This run uses the IHP SG13G2 PDK with a modified .lib file. The gates' delay, capacitance and power values were changed, so the results differ from those of the original IHP SG13G2. The other PDK files (.lef, .gds, wire RC) are unchanged.

<file path="src/rtl/csr_counter_pkg.sv">
// Address map and shared types for the performance-counter bank.
package csr_counter_pkg;

    localparam logic [11:0] CSR_MCYCLE           = 12'hB00;
    localparam logic [11:0] CSR_MINSTRET         = 12'hB02;
    localparam logic [11:0] CSR_MHPMCOUNTER_BASE = 12'hB00;
    localparam logic [11:0] CSR_MHPMEVENT_BASE   = 12'h320;
    localparam logic [11:0] CSR_MCOUNTINHIBIT    = 12'h320;
    localparam logic [11:0] CSR_USER_SHADOW_OFS  = 12'h100;
    localparam logic [11:0] CSR_HI_OFS           = 12'h080;

    // Every counter group occupies a 32-entry block; the low 5 address bits are the index.
    localparam logic [11:0] CSR_BLOCK_MASK       = 12'hFE0;
    localparam int          HPM_FIRST            = 3;

    typedef logic [4:0] event_sel_t;

    function automatic logic ctr_implemented(input logic [4:0] idx, input int num_hpm);
        return (idx == 5'(CSR_MCYCLE - CSR_MHPMCOUNTER_BASE))
            || (idx == 5'(CSR_MINSTRET - CSR_MHPMCOUNTER_BASE))
            || ((int'(idx) >= HPM_FIRST) && (int'(idx) < HPM_FIRST + num_hpm));
    endfunction

endpackage

</file>
<file path="src/rtl/csr_counter_slice.sv">
// One counter of the bank: 32-bit half writes take priority over the increment.
// Increments wrap silently at 2^COUNTER_W-1.
module csr_counter_slice #(
    parameter int COUNTER_W = 64
) (
    input  logic        clk,
    input  logic        rst,
    input  logic        inc,
    input  logic        we_lo,
    input  logic        we_hi,
    input  logic [31:0] wdata,
    output logic [31:0] lo,
    output logic [31:0] hi
);

    logic [COUNTER_W-1:0] cnt;

    always_ff @(posedge clk) begin
        if (rst) begin
            cnt <= '0;
        end else if (we_lo || we_hi) begin
            if (we_lo) cnt[31:0] <= wdata;
            if (we_hi) cnt[COUNTER_W-1:32] <= wdata[COUNTER_W-33:0];
        end else if (inc) begin
            cnt <= cnt + COUNTER_W'(1);
        end
    end

    assign lo = cnt[31:0];
    assign hi = 32'(cnt[COUNTER_W-1:32]);

endmodule

</file>
<file path="src/rtl/csr_counter_bank.sv">
// mcycle / minstret / mhpmcounterN bank with event selectors and mcountinhibit.
// Reads are combinational; writes and increments land on the next clock edge.
module csr_counter_bank
    import csr_counter_pkg::*;
#(
    parameter int NUM_HPM    = 4,
    parameter int NUM_EVENTS = 8,
    parameter int COUNTER_W  = 64
) (
    input  logic                  clk,
    input  logic                  rst,
    input  logic                  ins_exe,
    input  logic [NUM_EVENTS-1:0] events,
    input  logic                  csr_we,
    input  logic [11:0]           csr_addr,
    input  logic [31:0]           csr_wdata,
    output logic [31:0]           csr_rdata,
    output logic                  csr_hit
);

    localparam int          IDX_CYCLE   = int'(CSR_MCYCLE - CSR_MHPMCOUNTER_BASE);
    localparam int          IDX_INSTRET = int'(CSR_MINSTRET - CSR_MHPMCOUNTER_BASE);
    localparam logic [31:0] INH_MASK    = 32'h5 | 32'(((64'd1 << NUM_HPM) - 64'd1) << 3);

    logic [11:0] blk;
    logic [4:0]  idx;
    logic        sel_m_lo, sel_m_hi, sel_u_lo, sel_u_hi, sel_evt, sel_inh, ctr_ok;
    logic        wr_lo, wr_hi;

    assign blk      = csr_addr & CSR_BLOCK_MASK;
    assign idx      = csr_addr[4:0];
    assign ctr_ok   = ctr_implemented(idx, NUM_HPM);
    assign sel_m_lo = (blk == CSR_MHPMCOUNTER_BASE);
    assign sel_m_hi = (blk == CSR_MHPMCOUNTER_BASE + CSR_HI_OFS);
    assign sel_u_lo = (blk == CSR_MHPMCOUNTER_BASE + CSR_USER_SHADOW_OFS);
    assign sel_u_hi = (blk == CSR_MHPMCOUNTER_BASE + CSR_USER_SHADOW_OFS + CSR_HI_OFS);
    assign sel_inh  = (csr_addr == CSR_MCOUNTINHIBIT);
    assign sel_evt  = (blk == CSR_MHPMEVENT_BASE) && (int'(idx) >= HPM_FIRST) && ctr_ok;
    assign wr_lo    = csr_we && sel_m_lo && ctr_ok;
    assign wr_hi    = csr_we && sel_m_hi && ctr_ok;

    event_sel_t  evt_q [32];
    logic [31:0] inh_q;
    logic [31:0] ev_ext;

    // Bit 0 is a hard zero so selector 0 never counts; selectors past NUM_EVENTS hit zero padding.
    assign ev_ext = 32'({events, 1'b0});

    always_ff @(posedge clk) begin
        if (rst) begin
            inh_q <= '0;
            for (int i = 0; i < 32; i++) evt_q[i] <= '0;
        end else if (csr_we) begin
            if (sel_inh) inh_q <= csr_wdata & INH_MASK;
            for (int i = 0; i < 32; i++) begin
                if (sel_evt && (idx == 5'(i))) evt_q[i] <= csr_wdata[4:0];
            end
        end
    end

    logic [31:0] ctr_lo [32];
    logic [31:0] ctr_hi [32];

    for (genvar n = 0; n < 32; n++) begin : g_ctr
        if (n == IDX_CYCLE || n == IDX_INSTRET
            || (n >= HPM_FIRST && n < HPM_FIRST + NUM_HPM)) begin : g_impl
            logic inc;
            if (n == IDX_CYCLE) begin : g_cyc
                assign inc = !inh_q[n];
            end else if (n == IDX_INSTRET) begin : g_ret
                assign inc = ins_exe && !inh_q[n];
            end else begin : g_hpm
                assign inc = ev_ext[evt_q[n]] && !inh_q[n];
            end

            csr_counter_slice #(.COUNTER_W(COUNTER_W)) u_slice (
                .clk   (clk),
                .rst   (rst),
                .inc   (inc),
                .we_lo (wr_lo && (idx == 5'(n))),
                .we_hi (wr_hi && (idx == 5'(n))),
                .wdata (csr_wdata),
                .lo    (ctr_lo[n]),
                .hi    (ctr_hi[n])
            );
        end else begin : g_none
            assign ctr_lo[n] = '0;
            assign ctr_hi[n] = '0;
        end
    end

    always_comb begin
        csr_hit   = 1'b0;
        csr_rdata = '0;
        if ((sel_m_lo || sel_u_lo) && ctr_ok) begin
            csr_hit   = 1'b1;
            csr_rdata = ctr_lo[idx];
        end else if ((sel_m_hi || sel_u_hi) && ctr_ok) begin
            csr_hit   = 1'b1;
            csr_rdata = ctr_hi[idx];
        end else if (sel_inh) begin
            csr_hit   = 1'b1;
            csr_rdata = inh_q;
        end else if (sel_evt) begin
            csr_hit   = 1'b1;
            csr_rdata = 32'(evt_q[idx]);
        end
    end

endmodule

</file>
<file path="config.mk">
export PLATFORM = ihp-sg13g2
export DESIGN_NAME = csr_counter_bank
export DESIGN_NICKNAME = d
export VERILOG_FILES = /design/src/rtl/csr_counter_pkg.sv /design/src/rtl/csr_counter_slice.sv /design/src/rtl/csr_counter_bank.sv
export SDC_FILE = /design/constraint.sdc
export NUM_CORES = 2
export LEC_CHECK = 0
export BUFFER_PORTS_ARGS = -buffer_cell sg13g2_buf_2
export CAP_MARGIN = 15
export CORE_AREA = 20 20 346 478
export CTS_CLUSTER_DIAMETER = 80
export DETAILED_ROUTE_END_ITERATION = 6
export DIE_AREA = 0 0 366 498
export GPL_TIMING_DRIVEN = 1
export LIB_FILES = /design/modified/sg13g2_stdcell_typ_1p20V_25C.lib
export PLACE_DENSITY = 0.59
export SYNTH_ARGS = -nofsm -noshare
export SYNTH_HDL_FRONTEND = slang
export SYNTH_SLANG_ARGS = --single-unit
export TNS_END_PERCENT = 10
</file>
<file path="constraint.sdc">
create_clock -name clk -period 1.5 [get_ports clk]
set_clock_uncertainty 0.05 [all_clocks]
set_input_delay 0.075 -clock clk [delete_from_list [all_inputs] [get_ports clk]]
set_output_delay 0.075 -clock clk [all_outputs]
set_load 0.02 [all_outputs]
</file>
<file path="ihp-sg13g2_excerpts/config.mk">
# Some lines of ihp-sg13g2/config.mk
# The design's config.mk overrides what is set with ?=.
export DONT_USE_CELLS += \
sg13g2_lgcp_1 \
sg13g2_sighold \
sg13g2_slgcp_1 \
sg13g2_dfrbp_2
export IO_PLACER_V ?= Metal2
export IO_PLACER_H ?= Metal3
export CORE_MARGIN ?= 17.5
export PLACE_DENSITY ?= 0.65
export MIN_ROUTING_LAYER    ?= Metal2
export MAX_ROUTING_LAYER    ?= Metal5
</file>
<file path="ihp-sg13g2_excerpts/tech.lef">
# Some lines of ihp-sg13g2/lef/sg13g2_tech.lef
LAYER Metal2
  TYPE ROUTING ;
  DIRECTION VERTICAL ;
  PITCH 0.48 ;
  WIDTH 0.20 ;
END Metal2
LAYER Metal3
  TYPE ROUTING ;
  DIRECTION HORIZONTAL ;
  PITCH 0.42 ;
  WIDTH 0.20 ;
END Metal3
LAYER Metal4
  TYPE ROUTING ;
  DIRECTION VERTICAL ;
  PITCH 0.48 ;
  WIDTH 0.20 ;
END Metal4
LAYER Metal5
  TYPE ROUTING ;
  DIRECTION HORIZONTAL ;
  PITCH 0.42 ;
  WIDTH 0.20 ;
END Metal5
# Some lines of ihp-sg13g2/lef/sg13g2_stdcell.lef
SITE CoreSite
  CLASS CORE ;
  SIZE 0.48 BY 3.78 ;
END CoreSite
</file>
<file path="ihp-sg13g2_excerpts/setRC.tcl">
# Some lines of ihp-sg13g2/setRC.tcl
# kohm/um and pF/um, for estimates until the routed wires are extracted.
set_layer_rc -layer Metal2 -resistance 2.53519E-03 -capacitance 1.69121E-04
set_layer_rc -layer Metal3 -resistance 1.54329E-03 -capacitance 1.82832E-04
set_layer_rc -layer Metal4 -resistance 6.31424E-04 -capacitance 1.66454E-04
set_layer_rc -layer Metal5 -resistance 6.84051E-04 -capacitance 8.57431E-05
set_wire_rc -signal -resistance 2.07259E-03 -capacitance 1.73072E-04
set_wire_rc -clock -resistance 2.48603E-03 -capacitance 1.44812E-04
</file>
<file path="ihp-sg13g2_excerpts/modified/cells.lib">
/* modified .lib: these are not the original PDK's values */
/* An excerpt, not the whole library; the values are the modified ones that the flow read. Cells:
   for some kinds of gate, the type with the most instances after synthesis. It also covers part of
   the worst setup path after synthesis. Some of that path's arcs have their delay table, with only
   the index points near the path's slews and loads. The other tables are samples, cut to their
   first index points. Everything else is left out. */
/* /design/modified/sg13g2_stdcell_typ_1p20V_25C.lib (modified) */
library (sg13g2_stdcell_typ_1p20V_25C) {
  delay_model : table_lookup;
  capacitive_load_unit (1,pf);
  leakage_power_unit : "1pW";
  time_unit : "1ns";
  voltage_unit : "1V";
  input_threshold_pct_fall : 50;
  input_threshold_pct_rise : 50;
  nom_voltage : 1.2;
  output_threshold_pct_fall : 50;
  output_threshold_pct_rise : 50;
  slew_lower_threshold_pct_fall : 20;
  slew_lower_threshold_pct_rise : 20;
  slew_upper_threshold_pct_fall : 80;
  slew_upper_threshold_pct_rise : 80;
  power_lut_template (POWER_7x7ds1) {
    variable_1 : input_transition_time;
    variable_2 : total_output_net_capacitance;
  }
  lu_table_template (TIMING_DELAY_7x7ds1) {
    variable_1 : input_net_transition;
    variable_2 : total_output_net_capacitance;
  }
  power_lut_template (passive_POWER_7x1ds1) {
    variable_1 : input_transition_time;
  }
  cell (sg13g2_a21oi_1) {
    area : 9.072;
    cell_leakage_power : 50.3699;
    pin (Y) {
      direction : "output";
      function : "!((A1*A2)+B1)";
      max_capacitance : 0.3;
      timing () {
        related_pin : "A1";
        timing_sense : negative_unate;
        timing_type : combinational;
        cell_rise (TIMING_DELAY_7x7ds1) {
          index_1 ("0.0186, 0.0966");
          index_2 ("0.001, 0.0234, 0.039");
          values ( \
            "0.0300225, 0.11437, 0.171991", \
            "0.0464946, 0.135144, 0.193036" \
          );
        }
      }
    }
    pin (A1) {
      direction : "input";
      capacitance : 0.00253169;
    }
    pin (A2) {
      direction : "input";
      capacitance : 0.00256157;
    }
    pin (B1) {
      direction : "input";
      capacitance : 0.00241776;
    }
  }
  cell (sg13g2_and2_1) {
    area : 9.072;
    cell_leakage_power : 88.0704;
    pin (X) {
      direction : "output";
      function : "(A*B)";
      max_capacitance : 0.3;
    }
    pin (A) {
      direction : "input";
      capacitance : 0.00175437;
    }
    pin (B) {
      direction : "input";
      capacitance : 0.00174992;
    }
  }
  cell (sg13g2_and4_1) {
    area : 14.5152;
    pin (X) {
      direction : "output";
      function : "(A*B*C*D)";
      max_capacitance : 0.3;
      timing () {
        related_pin : "D";
        timing_sense : positive_unate;
        timing_type : combinational;
        cell_fall (TIMING_DELAY_7x7ds1) {
          index_1 ("0.0186, 0.0966");
          index_2 ("0.001, 0.0234, 0.039");
          values ( \
            "0.0521039, 0.0933363, 0.117918", \
            "0.0796453, 0.121217, 0.145813" \
          );
        }
      }
    }
    pin (A) {
      direction : "input";
      capacitance : 0.00163514;
    }
    pin (B) {
      direction : "input";
      capacitance : 0.0017221;
    }
    pin (C) {
      direction : "input";
      capacitance : 0.00171892;
    }
    pin (D) {
      direction : "input";
      capacitance : 0.00172441;
    }
  }
  cell (sg13g2_buf_1) {
    area : 7.2576;
    cell_leakage_power : 51.849;
    pin (X) {
      direction : "output";
      function : "A";
      max_capacitance : 0.3;
      internal_power () {
        related_pin : "A";
        rise_power (POWER_7x7ds1) {
          index_1 ("0.0186, 0.0966");
          index_2 ("0.001, 0.0234, 0.039");
          values ( \
            "0.00731446, 0.00783926, 0.00782578", \
            "0.0069671, 0.00739726, 0.00749556" \
          );
        }
      }
    }
    pin (A) {
      direction : "input";
      capacitance : 0.00183335;
    }
  }
  cell (sg13g2_buf_8) {
    area : 23.5872;
    pin (X) {
      direction : "output";
      function : "A";
      max_capacitance : 2.4;
      timing () {
        related_pin : "A";
        timing_sense : positive_unate;
        timing_type : combinational;
        cell_rise (TIMING_DELAY_7x7ds1) {
          index_1 ("0.0186, 0.0966, 0.174");
          index_2 ("0.001, 0.1872");
          values ( \
            "0.0419028, 0.0965332", \
            "0.0702589, 0.125771", \
            "0.088707, 0.145692" \
          );
        }
      }
    }
    pin (A) {
      direction : "input";
      capacitance : 0.00693828;
    }
  }
  cell (sg13g2_dfrbpq_1) {
    area : 48.9888;
    cell_leakage_power : 275.679;
    pin (Q) {
      direction : "output";
      function : "IQ";
      max_capacitance : 0.3;
      timing () {
        related_pin : "CLK";
        timing_sense : non_unate;
        timing_type : rising_edge;
        cell_rise (TIMING_DELAY_7x7ds1) {
          index_1 ("0.0186, 0.0966, 0.174");
          index_2 ("0.001, 0.0234");
          values ( \
            "0.103166, 0.146227", \
            "0.127963, 0.171403", \
            "0.144904, 0.188265" \
          );
        }
      }
    }
    pin (CLK) {
      direction : "input";
      capacitance : 0.00285277;
      internal_power () {
        rise_power (passive_POWER_7x1ds1) {
          index_1 ("0.0186, 0.0966");
          values ( \
            "0.0154655, 0.0149247" \
          );
        }
      }
    }
    pin (D) {
      direction : "input";
      capacitance : 0.00146221;
    }
    pin (RESET_B) {
      direction : "input";
      capacitance : 0.00523926;
    }
    ff (IQ,IQN) {
      clear : "RESET_B'";
      clocked_on : "CLK";
      next_state : "D";
    }
  }
  cell (sg13g2_inv_1) {
    area : 5.4432;
    cell_leakage_power : 37.8019;
    pin (Y) {
      direction : "output";
      function : "!(A)";
      max_capacitance : 0.3;
      timing () {
        related_pin : "A";
        timing_sense : negative_unate;
        timing_type : combinational;
        cell_rise (TIMING_DELAY_7x7ds1) {
          index_1 ("0.0186, 0.0966, 0.174");
          index_2 ("0.001, 0.0234");
          values ( \
            "0.0222099, 0.0916887", \
            "0.0430201, 0.137569", \
            "0.053416, 0.173912" \
          );
        }
      }
    }
    pin (A) {
      direction : "input";
      capacitance : 0.00298215;
    }
  }
  cell (sg13g2_mux2_1) {
    area : 18.144;
    cell_leakage_power : 128.096;
    pin (X) {
      direction : "output";
      function : "(!S*A0)+(S*A1)";
      max_capacitance : 0.3;
      timing () {
        related_pin : "A0";
        timing_sense : positive_unate;
        timing_type : combinational;
        cell_rise (TIMING_DELAY_7x7ds1) {
          index_1 ("0.0186, 0.0966, 0.174");
          index_2 ("0.001, 0.0234, 0.039");
          values ( \
            "0.0824283, 0.156109, 0.202423", \
            "0.119481, 0.193509, 0.239924", \
            "0.144695, 0.219655, 0.266219" \
          );
        }
      }
    }
    pin (A0) {
      direction : "input";
      capacitance : 0.00214102;
    }
    pin (A1) {
      direction : "input";
      capacitance : 0.00222115;
    }
    pin (S) {
      direction : "input";
      capacitance : 0.00388874;
    }
  }
  cell (sg13g2_nand2_1) {
    area : 7.2576;
    cell_leakage_power : 38.9979;
    pin (Y) {
      direction : "output";
      function : "!(A*B)";
      max_capacitance : 0.3;
    }
    pin (A) {
      direction : "input";
      capacitance : 0.00291479;
    }
    pin (B) {
      direction : "input";
      capacitance : 0.0030079;
    }
  }
  cell (sg13g2_nand4_1) {
    area : 10.8864;
    pin (Y) {
      direction : "output";
      function : "!(A*B*C*D)";
      max_capacitance : 0.3;
      timing () {
        related_pin : "D";
        timing_sense : negative_unate;
        timing_type : combinational;
        cell_fall (TIMING_DELAY_7x7ds1) {
          index_1 ("0.0186, 0.0966, 0.174");
          index_2 ("0.001, 0.0234");
          values ( \
            "0.053092, 0.16697", \
            "0.0696282, 0.18559", \
            "0.08096, 0.200599" \
          );
        }
      }
    }
    pin (A) {
      direction : "input";
      capacitance : 0.00289974;
    }
    pin (B) {
      direction : "input";
      capacitance : 0.00304044;
    }
    pin (C) {
      direction : "input";
      capacitance : 0.00305936;
    }
    pin (D) {
      direction : "input";
      capacitance : 0.00302933;
    }
  }
  cell (sg13g2_nor2_1) {
    area : 7.2576;
    cell_leakage_power : 60.5342;
    pin (Y) {
      direction : "output";
      function : "!(A+B)";
      max_capacitance : 0.3;
    }
    pin (A) {
      direction : "input";
      capacitance : 0.00215888;
    }
    pin (B) {
      direction : "input";
      capacitance : 0.00207253;
    }
  }
  cell (sg13g2_nor4_2) {
    area : 21.7728;
    pin (Y) {
      direction : "output";
      function : "!(A+B+C+D)";
      max_capacitance : 0.6;
      timing () {
        related_pin : "C";
        timing_sense : negative_unate;
        timing_type : combinational;
        cell_rise (TIMING_DELAY_7x7ds1) {
          index_1 ("0.0186, 0.0966, 0.174");
          index_2 ("0.001, 0.0468");
          values ( \
            "0.0658725, 0.263884", \
            "0.0829188, 0.282693", \
            "0.0943776, 0.30018" \
          );
        }
      }
    }
    pin (A) {
      direction : "input";
      capacitance : 0.0040888;
    }
    pin (B) {
      direction : "input";
      capacitance : 0.00405918;
    }
    pin (C) {
      direction : "input";
      capacitance : 0.00402716;
    }
    pin (D) {
      direction : "input";
      capacitance : 0.00392912;
    }
  }
  cell (sg13g2_o21ai_1) {
    area : 9.072;
    cell_leakage_power : 60.7872;
    pin (Y) {
      direction : "output";
      function : "!((A1+A2)*B1)";
      max_capacitance : 0.3;
      timing () {
        related_pin : "A1";
        timing_sense : negative_unate;
        timing_type : combinational;
        cell_rise (TIMING_DELAY_7x7ds1) {
          index_1 ("0.0186, 0.0966, 0.174");
          index_2 ("0.001, 0.0234");
          values ( \
            "0.0427786, 0.143121", \
            "0.0610229, 0.16386", \
            "0.0728858, 0.18161" \
          );
        }
      }
      internal_power () {
        related_pin : "B1";
        rise_power (POWER_7x7ds1) {
          index_1 ("0.0186, 0.0966, 0.174");
          index_2 ("0.001, 0.0234, 0.039");
          values ( \
            "0.00193328, 0.00251954, 0.00251084", \
            "0.0017582, 0.0022501, 0.00229459", \
            "0.00192746, 0.00208497, 0.00224063" \
          );
        }
      }
    }
    pin (A1) {
      direction : "input";
      capacitance : 0.00306811;
    }
    pin (A2) {
      direction : "input";
      capacitance : 0.00303995;
    }
    pin (B1) {
      direction : "input";
      capacitance : 0.00292076;
    }
  }
  cell (sg13g2_or2_1) {
    area : 9.072;
    cell_leakage_power : 87.3202;
    pin (X) {
      direction : "output";
      function : "(A+B)";
      max_capacitance : 0.3;
    }
    pin (A) {
      direction : "input";
      capacitance : 0.00182687;
    }
    pin (B) {
      direction : "input";
      capacitance : 0.00169987;
    }
  }
  cell (sg13g2_or4_1) {
    area : 14.5152;
    pin (X) {
      direction : "output";
      function : "(A+B+C+D)";
      max_capacitance : 0.3;
      timing () {
        related_pin : "A";
        timing_sense : positive_unate;
        timing_type : combinational;
        cell_fall (TIMING_DELAY_7x7ds1) {
          index_1 ("0.0186, 0.0966");
          index_2 ("0.001, 0.0234");
          values ( \
            "0.193778, 0.284224", \
            "0.22101, 0.311434" \
          );
        }
      }
    }
    pin (A) {
      direction : "input";
      capacitance : 0.00191501;
    }
    pin (B) {
      direction : "input";
      capacitance : 0.00184789;
    }
    pin (C) {
      direction : "input";
      capacitance : 0.00182365;
    }
    pin (D) {
      direction : "input";
      capacitance : 0.00176289;
    }
  }
  cell (sg13g2_tiehi) {
    area : 7.2576;
    cell_leakage_power : 29.033;
    pin (L_HI) {
      direction : "output";
      function : "1";
    }
  }
  cell (sg13g2_xnor2_1) {
    area : 14.5152;
    cell_leakage_power : 85.6975;
    pin (Y) {
      direction : "output";
      function : "!(A^B)";
      max_capacitance : 0.3;
      timing () {
        related_pin : "A";
        timing_sense : non_unate;
        timing_type : combinational;
        cell_rise (TIMING_DELAY_7x7ds1) {
          index_1 ("0.0186, 0.0966, 0.174");
          index_2 ("0.001, 0.0234");
          values ( \
            "0.0359014, 0.123034", \
            "0.0540789, 0.144265", \
            "0.0653712, 0.162602" \
          );
        }
      }
    }
    pin (A) {
      direction : "input";
      capacitance : 0.00545314;
    }
    pin (B) {
      direction : "input";
      capacitance : 0.00493566;
    }
  }
}
</file>
Results with the modified .lib:
# --- After elaboration in Yosys (flattened, before gate mapping) ---
# Memory sizes are Yosys's and may differ from the RTL's.
# Index checks and enable logic that the tools add are counted.
word_totals:
  output_inout_bits: 33
  ff_bits: 390
  ram_bits: 160
  in_bits: 56
  memories: 1
mem_list:
  columns: ["name", "depth", "word_bits", "rd", "rd_ports_with_merged_regs", "write_ports", "line", "text"]
  rows:
  - ["evt_q", 32, 5, 5, 0, 32, "csr_counter_bank.sv:42", "event_sel_t evt_q [32];"]
op_classes:
  magnitude_cmp: 7
  reduce_logical: 92
  bitwise: 33
  add_sub_neg: 6
  mux: 208
  eq_ne: 50
ops:
  columns: ["op", "n"]
  rows:
  - ["$mux 64", 12]
  - ["$mux 32", 18]
  - ["$add 64x1->64 const B", 6]
  - ["$bmux 32 s5", 2]
  - ["$mux 5", 33]
  - ["$mux 1", 138]
  - ["$eq 5x5->1 const B", 16]
  - ["$logic_and 1x1->1", 58]
  - ["$eq 5x4->1 const B", 8]
  - ["$or 1x1->1", 32]
  - ["$eq 7x7->1 const B", 4]
  - ["$ne 2x1->1 const B", 13]
  - ["$reduce_and 2->1", 13]
  - ["$lt 5x6->1 const B", 4]
  - ["$bmux 1 s5", 4]
  - ["$eq 5x3->1 const B", 4]
  - ["$eq 12x10->1 const B", 1]
  - ["$eq 5x2->1 const B", 2]
  - ["$logic_or 1x1->1", 10]
  - ["$reduce_bool 2->1", 5]
  - ["$eq 7x5->1 const B", 1]
  - ["$mux 7", 1]
  - ["$ge 6x6->1 const B", 1]
  - ["$not 5->6", 1]
  - ["5 further kinds", 9]

# --- Longest topological paths before layout ---
depth:
  depth_word: 10
  depth_mapped: 13
  ltp_nobuf: 6

# --- By module ---
# A second synthesis with hierarchy kept.
unflattened:
  hier_cells: 4228
  area_unflattened_um2: 57870.3
by_module_without_submodules:
  columns: ["mod", "instances", "cells_per_inst", "area_each_um2"]
  rows:
  - ["csr_counter_slice at g_ctr[0].g_impl.u_slice ...", 5, 585, 8011.6]
  - ["csr_counter_bank", 1, 712, 9637.5]
  - ["csr_counter_slice at g_ctr[6].g_impl.u_slice", 1, 591, 8174.8]

# --- Least setup slack after synthesis ---
# Ideal clock, no wire load.
synth_timing:
  kind: "register -> register"
  from: "register g_ctr[6].g_impl.u_slice.cnt[13]"
  to: "register g_ctr[6].g_impl.u_slice.cnt[61]"
  setup_ns: 0.082
  path_slack_ns: 0.382
  period_less_slack_ns: 1.118
  stages_incl_launch_ff: 10
  arrival_ns: 0.986
  path_buffers: 3
  t_required_ns: 1.368
  cell_sequence: "dfrbpq_1 > buf_4 > nand4_1 > or4_1 > buf_4 > nor4_2 > buf_8 > nand4_1 > and4_1 > or4_1"
synth_via:
  elab_chain_cells: 3
synth_rtl:
  columns: ["element", "line", "text"]
  rows:
  - ["start: declaration", "csr_counter_slice.sv:16", "logic [COUNTER_W-1:0] cnt;"]
  - ["start signal: assignment", "csr_counter_slice.sv:22", "if (we_lo) cnt[31:0] <= wdata;"]
  - ["start signal: indexed assignment", "csr_counter_slice.sv:23", "if (we_hi) cnt[COUNTER_W-1:32] <= wdata[COUNTER_W-33:0];"]
  - ["start signal: assignment", "csr_counter_slice.sv:25", "cnt <= cnt + COUNTER_W'(1);"]
  - ["$add 64x1->64", "csr_counter_slice.sv:25", null]
  - ["$mux 64", "csr_counter_slice.sv:24", "end else if (inc) begin"]
  - ["$mux 64", "csr_counter_slice.sv:21", "end else if (we_lo || we_hi) begin"]
# No other way between the ends. The select of a mux whose other input is x is not followed.
# A chain may end at the register's enable or synchronous reset.

# --- Worst setup path in the final report ---
layout_timing:
  from: "input csr_addr[1]"
  to: "output csr_rdata[22]"
layout_via:
  elab_chain_cells: 6
  word_cells_on_any_way: 18
layout_rtl:
  columns: ["element", "line", "text"]
  rows:
  - ["start: declaration", "csr_counter_bank.sv:15", "input logic [11:0] csr_addr,"]
  - ["$not 5->6 (not written as such), or another cell as far along", "csr_counter_bank.sv:97, csr_counter_bank.sv:100", null]
  - ["$bmux 32 s5, or another cell as far along", "csr_counter_bank.sv:100", "csr_rdata = ctr_hi[idx];"]
  - ["$mux 32 (not written as such) or $logic_or 1x1->1 (tied branches)", "csr_counter_bank.sv:100, csr_counter_pkg.sv:21", null]
  - ["$mux 32 (not written as such) or $logic_and 1x1->1 (tied branches)", "csr_counter_bank.sv:100, csr_counter_bank.sv:98", null]
  - ["$mux 32", "csr_counter_bank.sv:98", "end else if ((sel_m_hi || sel_u_hi) && ctr_ok) begin"]
  - ["$mux 32 (*)", "csr_counter_bank.sv:95", "if ((sel_m_lo || sel_u_lo) && ctr_ok) begin"]
  - ["end: declaration", "csr_counter_bank.sv:17", "output logic [31:0] csr_rdata,"]
# Every way passes the cells marked *; elsewhere a longest branch is shown, timed or not. The select of a mux whose other input is x is not followed.

# --- Use of the excerpt's cells after synthesis ---
synth_cell_usage:
  columns: ["cell", "n", "area_um2"]
  rows:
  - ["buf_1", 594, 4311.0]
  - ["o21ai_1", 506, 4590.4]
  - ["a21oi_1", 426, 3864.7]
  - ["nor2_1", 416, 3019.2]
  - ["dfrbpq_1", 411, 20134.4]
  - ["nand2_1", 327, 2373.2]
  - ["inv_1", 191, 1039.7]
  - ["mux2_1", 175, 3175.2]
  - ["nand4_1", 158, 1720.1]
  - ["and2_1", 133, 1206.6]
  - ["and4_1", 74, 1074.1]
  - ["or2_1", 34, 308.4]
  - ["buf_8", 28, 660.4]
  - ["or4_1", 19, 275.8]
  - ["nor4_2", 13, 283.0]
  - ["xnor2_1", 1, 14.5]
  - ["tiehi", 1, 7.3]
  - ["types not in the excerpt (19)", 1662, 18092.0]
  - ["total", 5169, 66150.0]

# --- Cell delays on the worst setup path before layout ---
# Ideal clock, no wire load.
synth_launch:
  kind: "register -> register"
  launch_clock_arrival_ns: 0.0000
synth_path_arcs:
  columns: ["cell", "pins", "edge_in_out", "input_slew_ns", "load_pF", "cell_delay_ns"]
  rows:
  - ["dfrbpq_1", "CLK -> Q", "rise -> rise", 0.0000, 0.0031, 0.1013]
  - ["buf_4", "A -> X", "rise -> rise", 0.0167, 0.0110, 0.0585]
  - ["nand4_1", "D -> Y", "rise -> fall", 0.0214, 0.0055, 0.0764]
  - ["or4_1", "C -> X", "fall -> fall", 0.0628, 0.0029, 0.1955]
  - ["buf_4", "A -> X", "fall -> fall", 0.0434, 0.0130, 0.0620]
  - ["nor4_2", "C -> Y", "fall -> rise", 0.0194, 0.0070, 0.0922]
  - ["buf_8", "A -> X", "rise -> rise", 0.0906, 0.0200, 0.0738]
  - ["nand4_1", "C -> Y", "rise -> fall", 0.0201, 0.0038, 0.0652]
  - ["and4_1", "D -> X", "fall -> fall", 0.0534, 0.0019, 0.0661]
  - ["or4_1", "A -> X", "fall -> fall", 0.0150, 0.0015, 0.1944]
synth_path_end:
  arrival_ns: 0.9855
  t_required_ns: 1.3678
  path_slack_ns: 0.3823

Results with the modified .lib:
==> key figures <==
Run status
  • Run status: completed

Floorplan
  • Ports: 89
  • Die W: 366 um
  • Die span in y: 498 um
  • Core Rows: 120
  • Core Box Area: 148,000 um2
  • Die area: 182,000 um2
  • Tapcell count: 0
  • Initial Utilization: 44.8%

Finish
  • Fin cells: 5,474
  • Layout cell share with drive strength beyond 1: 5.75%
  • Most common cell after layout, fill and taps aside: buf_1
  • FILL cells: 9,319
  • Nets: 5,522
  • Antenna cells: 0
  • Cell area after layout: 69,600 um2
  • Area delta synth->final: 5.23%
  • Highest-count cells in the layout ignoring fill and taps: 617 x buf_1, 506 x o21ai_1, 426 x a21oi_1
  • Post-route core utilization: 47.2%

Place
  • Placer congestion estimate: 0.635
  • Final HPWL DP: 182,000 um
  • Post-DP Area: 66,400 um2
  • DP Worst Slack: 0.0600 ns
  • Number of buffers added on ports: 88
  • Cells after DPL: 5,389

Timing
  • Fmax: 695 MHz
  • Final Hold Fails: 0
  • Final setup margin: 0.0608 ns
  • Setup TNS: 0 ns
  • RSZ-0062 raised after global routing: false
  • Minimum clock period: 1.44 ns
  • Final setup fails: 0
  • Max-fanout violation count: 0
  • Least-Margin Pin Slew: 0.493 ns
  • Slew margin rel.: 80.3%
  • Final Cycle Share: 95.9%
  • Pins over their slew limit: 0

Worst setup path
  • CP Launch Type: primary input
  • Crit path top cell by count: buf_2
  • Crit end category: output port
  • Crit path DAT: 1.31 ns
  • Worst-path cell chain: buf_2, buf_2, nor2b_1, buf_1, a22oi_1, nor2_1, nor3_1, nor3_1, buf_1, buf_2
  • Worst path max stage delay: 0.25 ns
  • Slowest CP cell: nor2b_1
  • Worst EP required: 1.37 ns
  • Crit path max fanout: 8
  • Setup Crit Path Kind: in -> out

Global routing
  • Global routing usage on Metal2: 38.5%
  • Gr busiest metal: Metal2
  • Metal3 Usage GRT: 20.8%
  • First-pass GRT wire length: 307,000 um
  • Total track usage: 15.3%
  • Vias in the first global route: 36,026
  • Initial antenna violation count: 3
  • Largest net degree at the start of global routing: 9
  • Metal4 GRT Util: 4.09%
  • Grt ovf: 0

Drt
  • First-pass iteration count of the detailed router: 5
  • Metal4 routed WL: 34,100 um
  • Detail Route Antenna Nets: 0
  • Routed WL: 222,000 um
  • Vias: 40,685
  • WL/cell: 40.5 um
  • Metal2 Wirelength: 102,000 um
  • Vias per cell: 7.43
  • Metal3 wire length: 85,000 um
  • Initial DRC Count: 4,482
  • Drc violations: 0

Logic synthesis
  • Simple-Gate Fraction of Synth Area: 27.6%
  • XOR/XNOR share of the synthesized area: 0.0219%
  • Mapped Avg Cell Area: 12.8 um2
  • Mapped Area: 66,200 um2
  • Seq cells post-synth: 411
  • Syn Inst Count: 5,169
  • Seq/Total Area, Yosys: 30.4%
  • Post-synth top flop: dfrbpq_1
  • Netlist cell types: 36
  • Mux contribution to synthesized area: 5.03%
  • Largest family of logic cells by synthesized area: simple AND/OR/NAND/NOR gates
  • Post-synthesis compound-gate area fraction: 21.3%
  • Yosys warning count: 1

Clock tree
  • CTS tree: done
  • Number of buffers created by CTS: 62
  • CTS root buffer: buf_16
  • Clock Sinks: 411
  • Reg clk slew, reported paths: 0.02 ns
  • Post-CTS Setup Inserts: 0
  • H-tree lvl count: 3
  • Skew-Pair Late Insertion Delay: 0.21 ns
  • Worst-case clock buffer depth: 3

Hold path
  • Hold Crit Class: in -> reg

Power
  • Static Leak: 2550 nW
  • VDD IR max: 0.0168 V
  • PwrDens: 489 nW/um2

Flow run
  • Maxcap violations: 0
-- metal layers --
metal / share of wire [%] / up-vias
Metal5: 0.34 / -
Metal4: 15 / 65
Metal3: 38 / 2909
Metal2: 46 / 19283
Metal1: - / 18428
-- synth_stat cells, drive strengths merged, types with 61 or more instances --
cell	count	area, um2
buf	1032	9270
o21ai	506	4590
a21oi	427	3880
nor2	417	3030
dfrbpq	411	20100
nand2	327	2370
nor3	229	2100
inv	192	1050
a22oi	175	1900
mux2	175	3180
nand3	167	1520
nand4	158	1720
a221oi	149	2160
nor4	140	1670
and2	133	1210
a21o	123	1560
nor2b	79	717
and3	77	978
and4	74	1070
nand2b	61	553
-- power by group --
part / internal (mW) / switching [mW] / total (mW)
sequential: 20.9 / 0.0180 / 20.9
combinational: 0.467 / 0.934 / 1.40
clock: 8.23 / 3.56 / 11.8
-- through the flow --
| stage | power (mW) | hold slack (ns) |
|---|---|---|
| 6_report | 34.1 | 0.0552 |
| 5_1_grt | 34.6 | 0.0160 |
| 4_1_cts | 34.0 | 0.00744 |
| 3_5_place_dp | 22.3 | 0.130 |
| 3_3_place_gp | 22.3 | 0.129 |
| 2_1_floorplan | 21.8 | 0.116 |
-- cell families (layout without fill, tap and decap cells) --
| logic type | Yosys count | after routing |
|---|---|---|
| and+or+nand+nor | 1973 | 1973 |
| AOI/OAI and AO/OA | 1380 | 1380 |
| buffers and inverters | 1224 | 1119 |
| DFF | 411 | 411 |
| muxes | 179 | 179 |
| other | 1 | 411 |
| xor gates and xnor gates | 1 | 1 |
-- flip-flops by register name, summed over array words and instances (netlist names) --
| name | count |
|---|---|
| inh_q | 6 |
| evt_q | 21 |
| g_ctr.g_impl.u_slice.cnt | 384 |
-- layout make-up --
class	count	area, um2	share of cell area [%]
Clock buffer	67	3000	4.30
Timing Repair Buffer	855	6730	9.67
Sequential cell	411	20100	28.9
Multi-Input combinational cell	3533	35700	51.3
Inverter	192	1050	1.50
Tie cell	411	2980	4.28
Clock inverter	5	30.8	0.0443
-- timing repair --
| item | 4_1_cts | 5_1_grt |
|---|---|---|
| hold endpoints to repair | 19 | 0 |
| hold buffers | 13 | 0 |
| gates resized for setup | 0 | 0 |
-- path summary, 6_finish.rpt --
path	slack, ns	cells past startpoint	to	start
setup / recovery	0.06	10	csr_rdata[22]	csr_addr[1]
hold / removal	0.06	3	g_ctr[3].g_impl.u_slice.cnt[15]	csr_wdata[15]
setup reg to reg	0.14	9	g_ctr[2].g_impl.u_slice.cnt[26]	g_ctr[2].g_impl.u_slice.cnt[0]
hold reg to reg	0.13	2	g_ctr[4].g_impl.u_slice.cnt[34]	g_ctr[4].g_impl.u_slice.cnt[34]
-- worst max-delay path: cells and delay by family --
| family | cells | cell delay (ns) |
|---|---|---|
| buf+inv | 5 | 0.57 |
| simple gates | 4 | 0.51 |
| compound gates | 1 | 0.14 |
No activity file was read; power rests on OpenSTA's default activity.
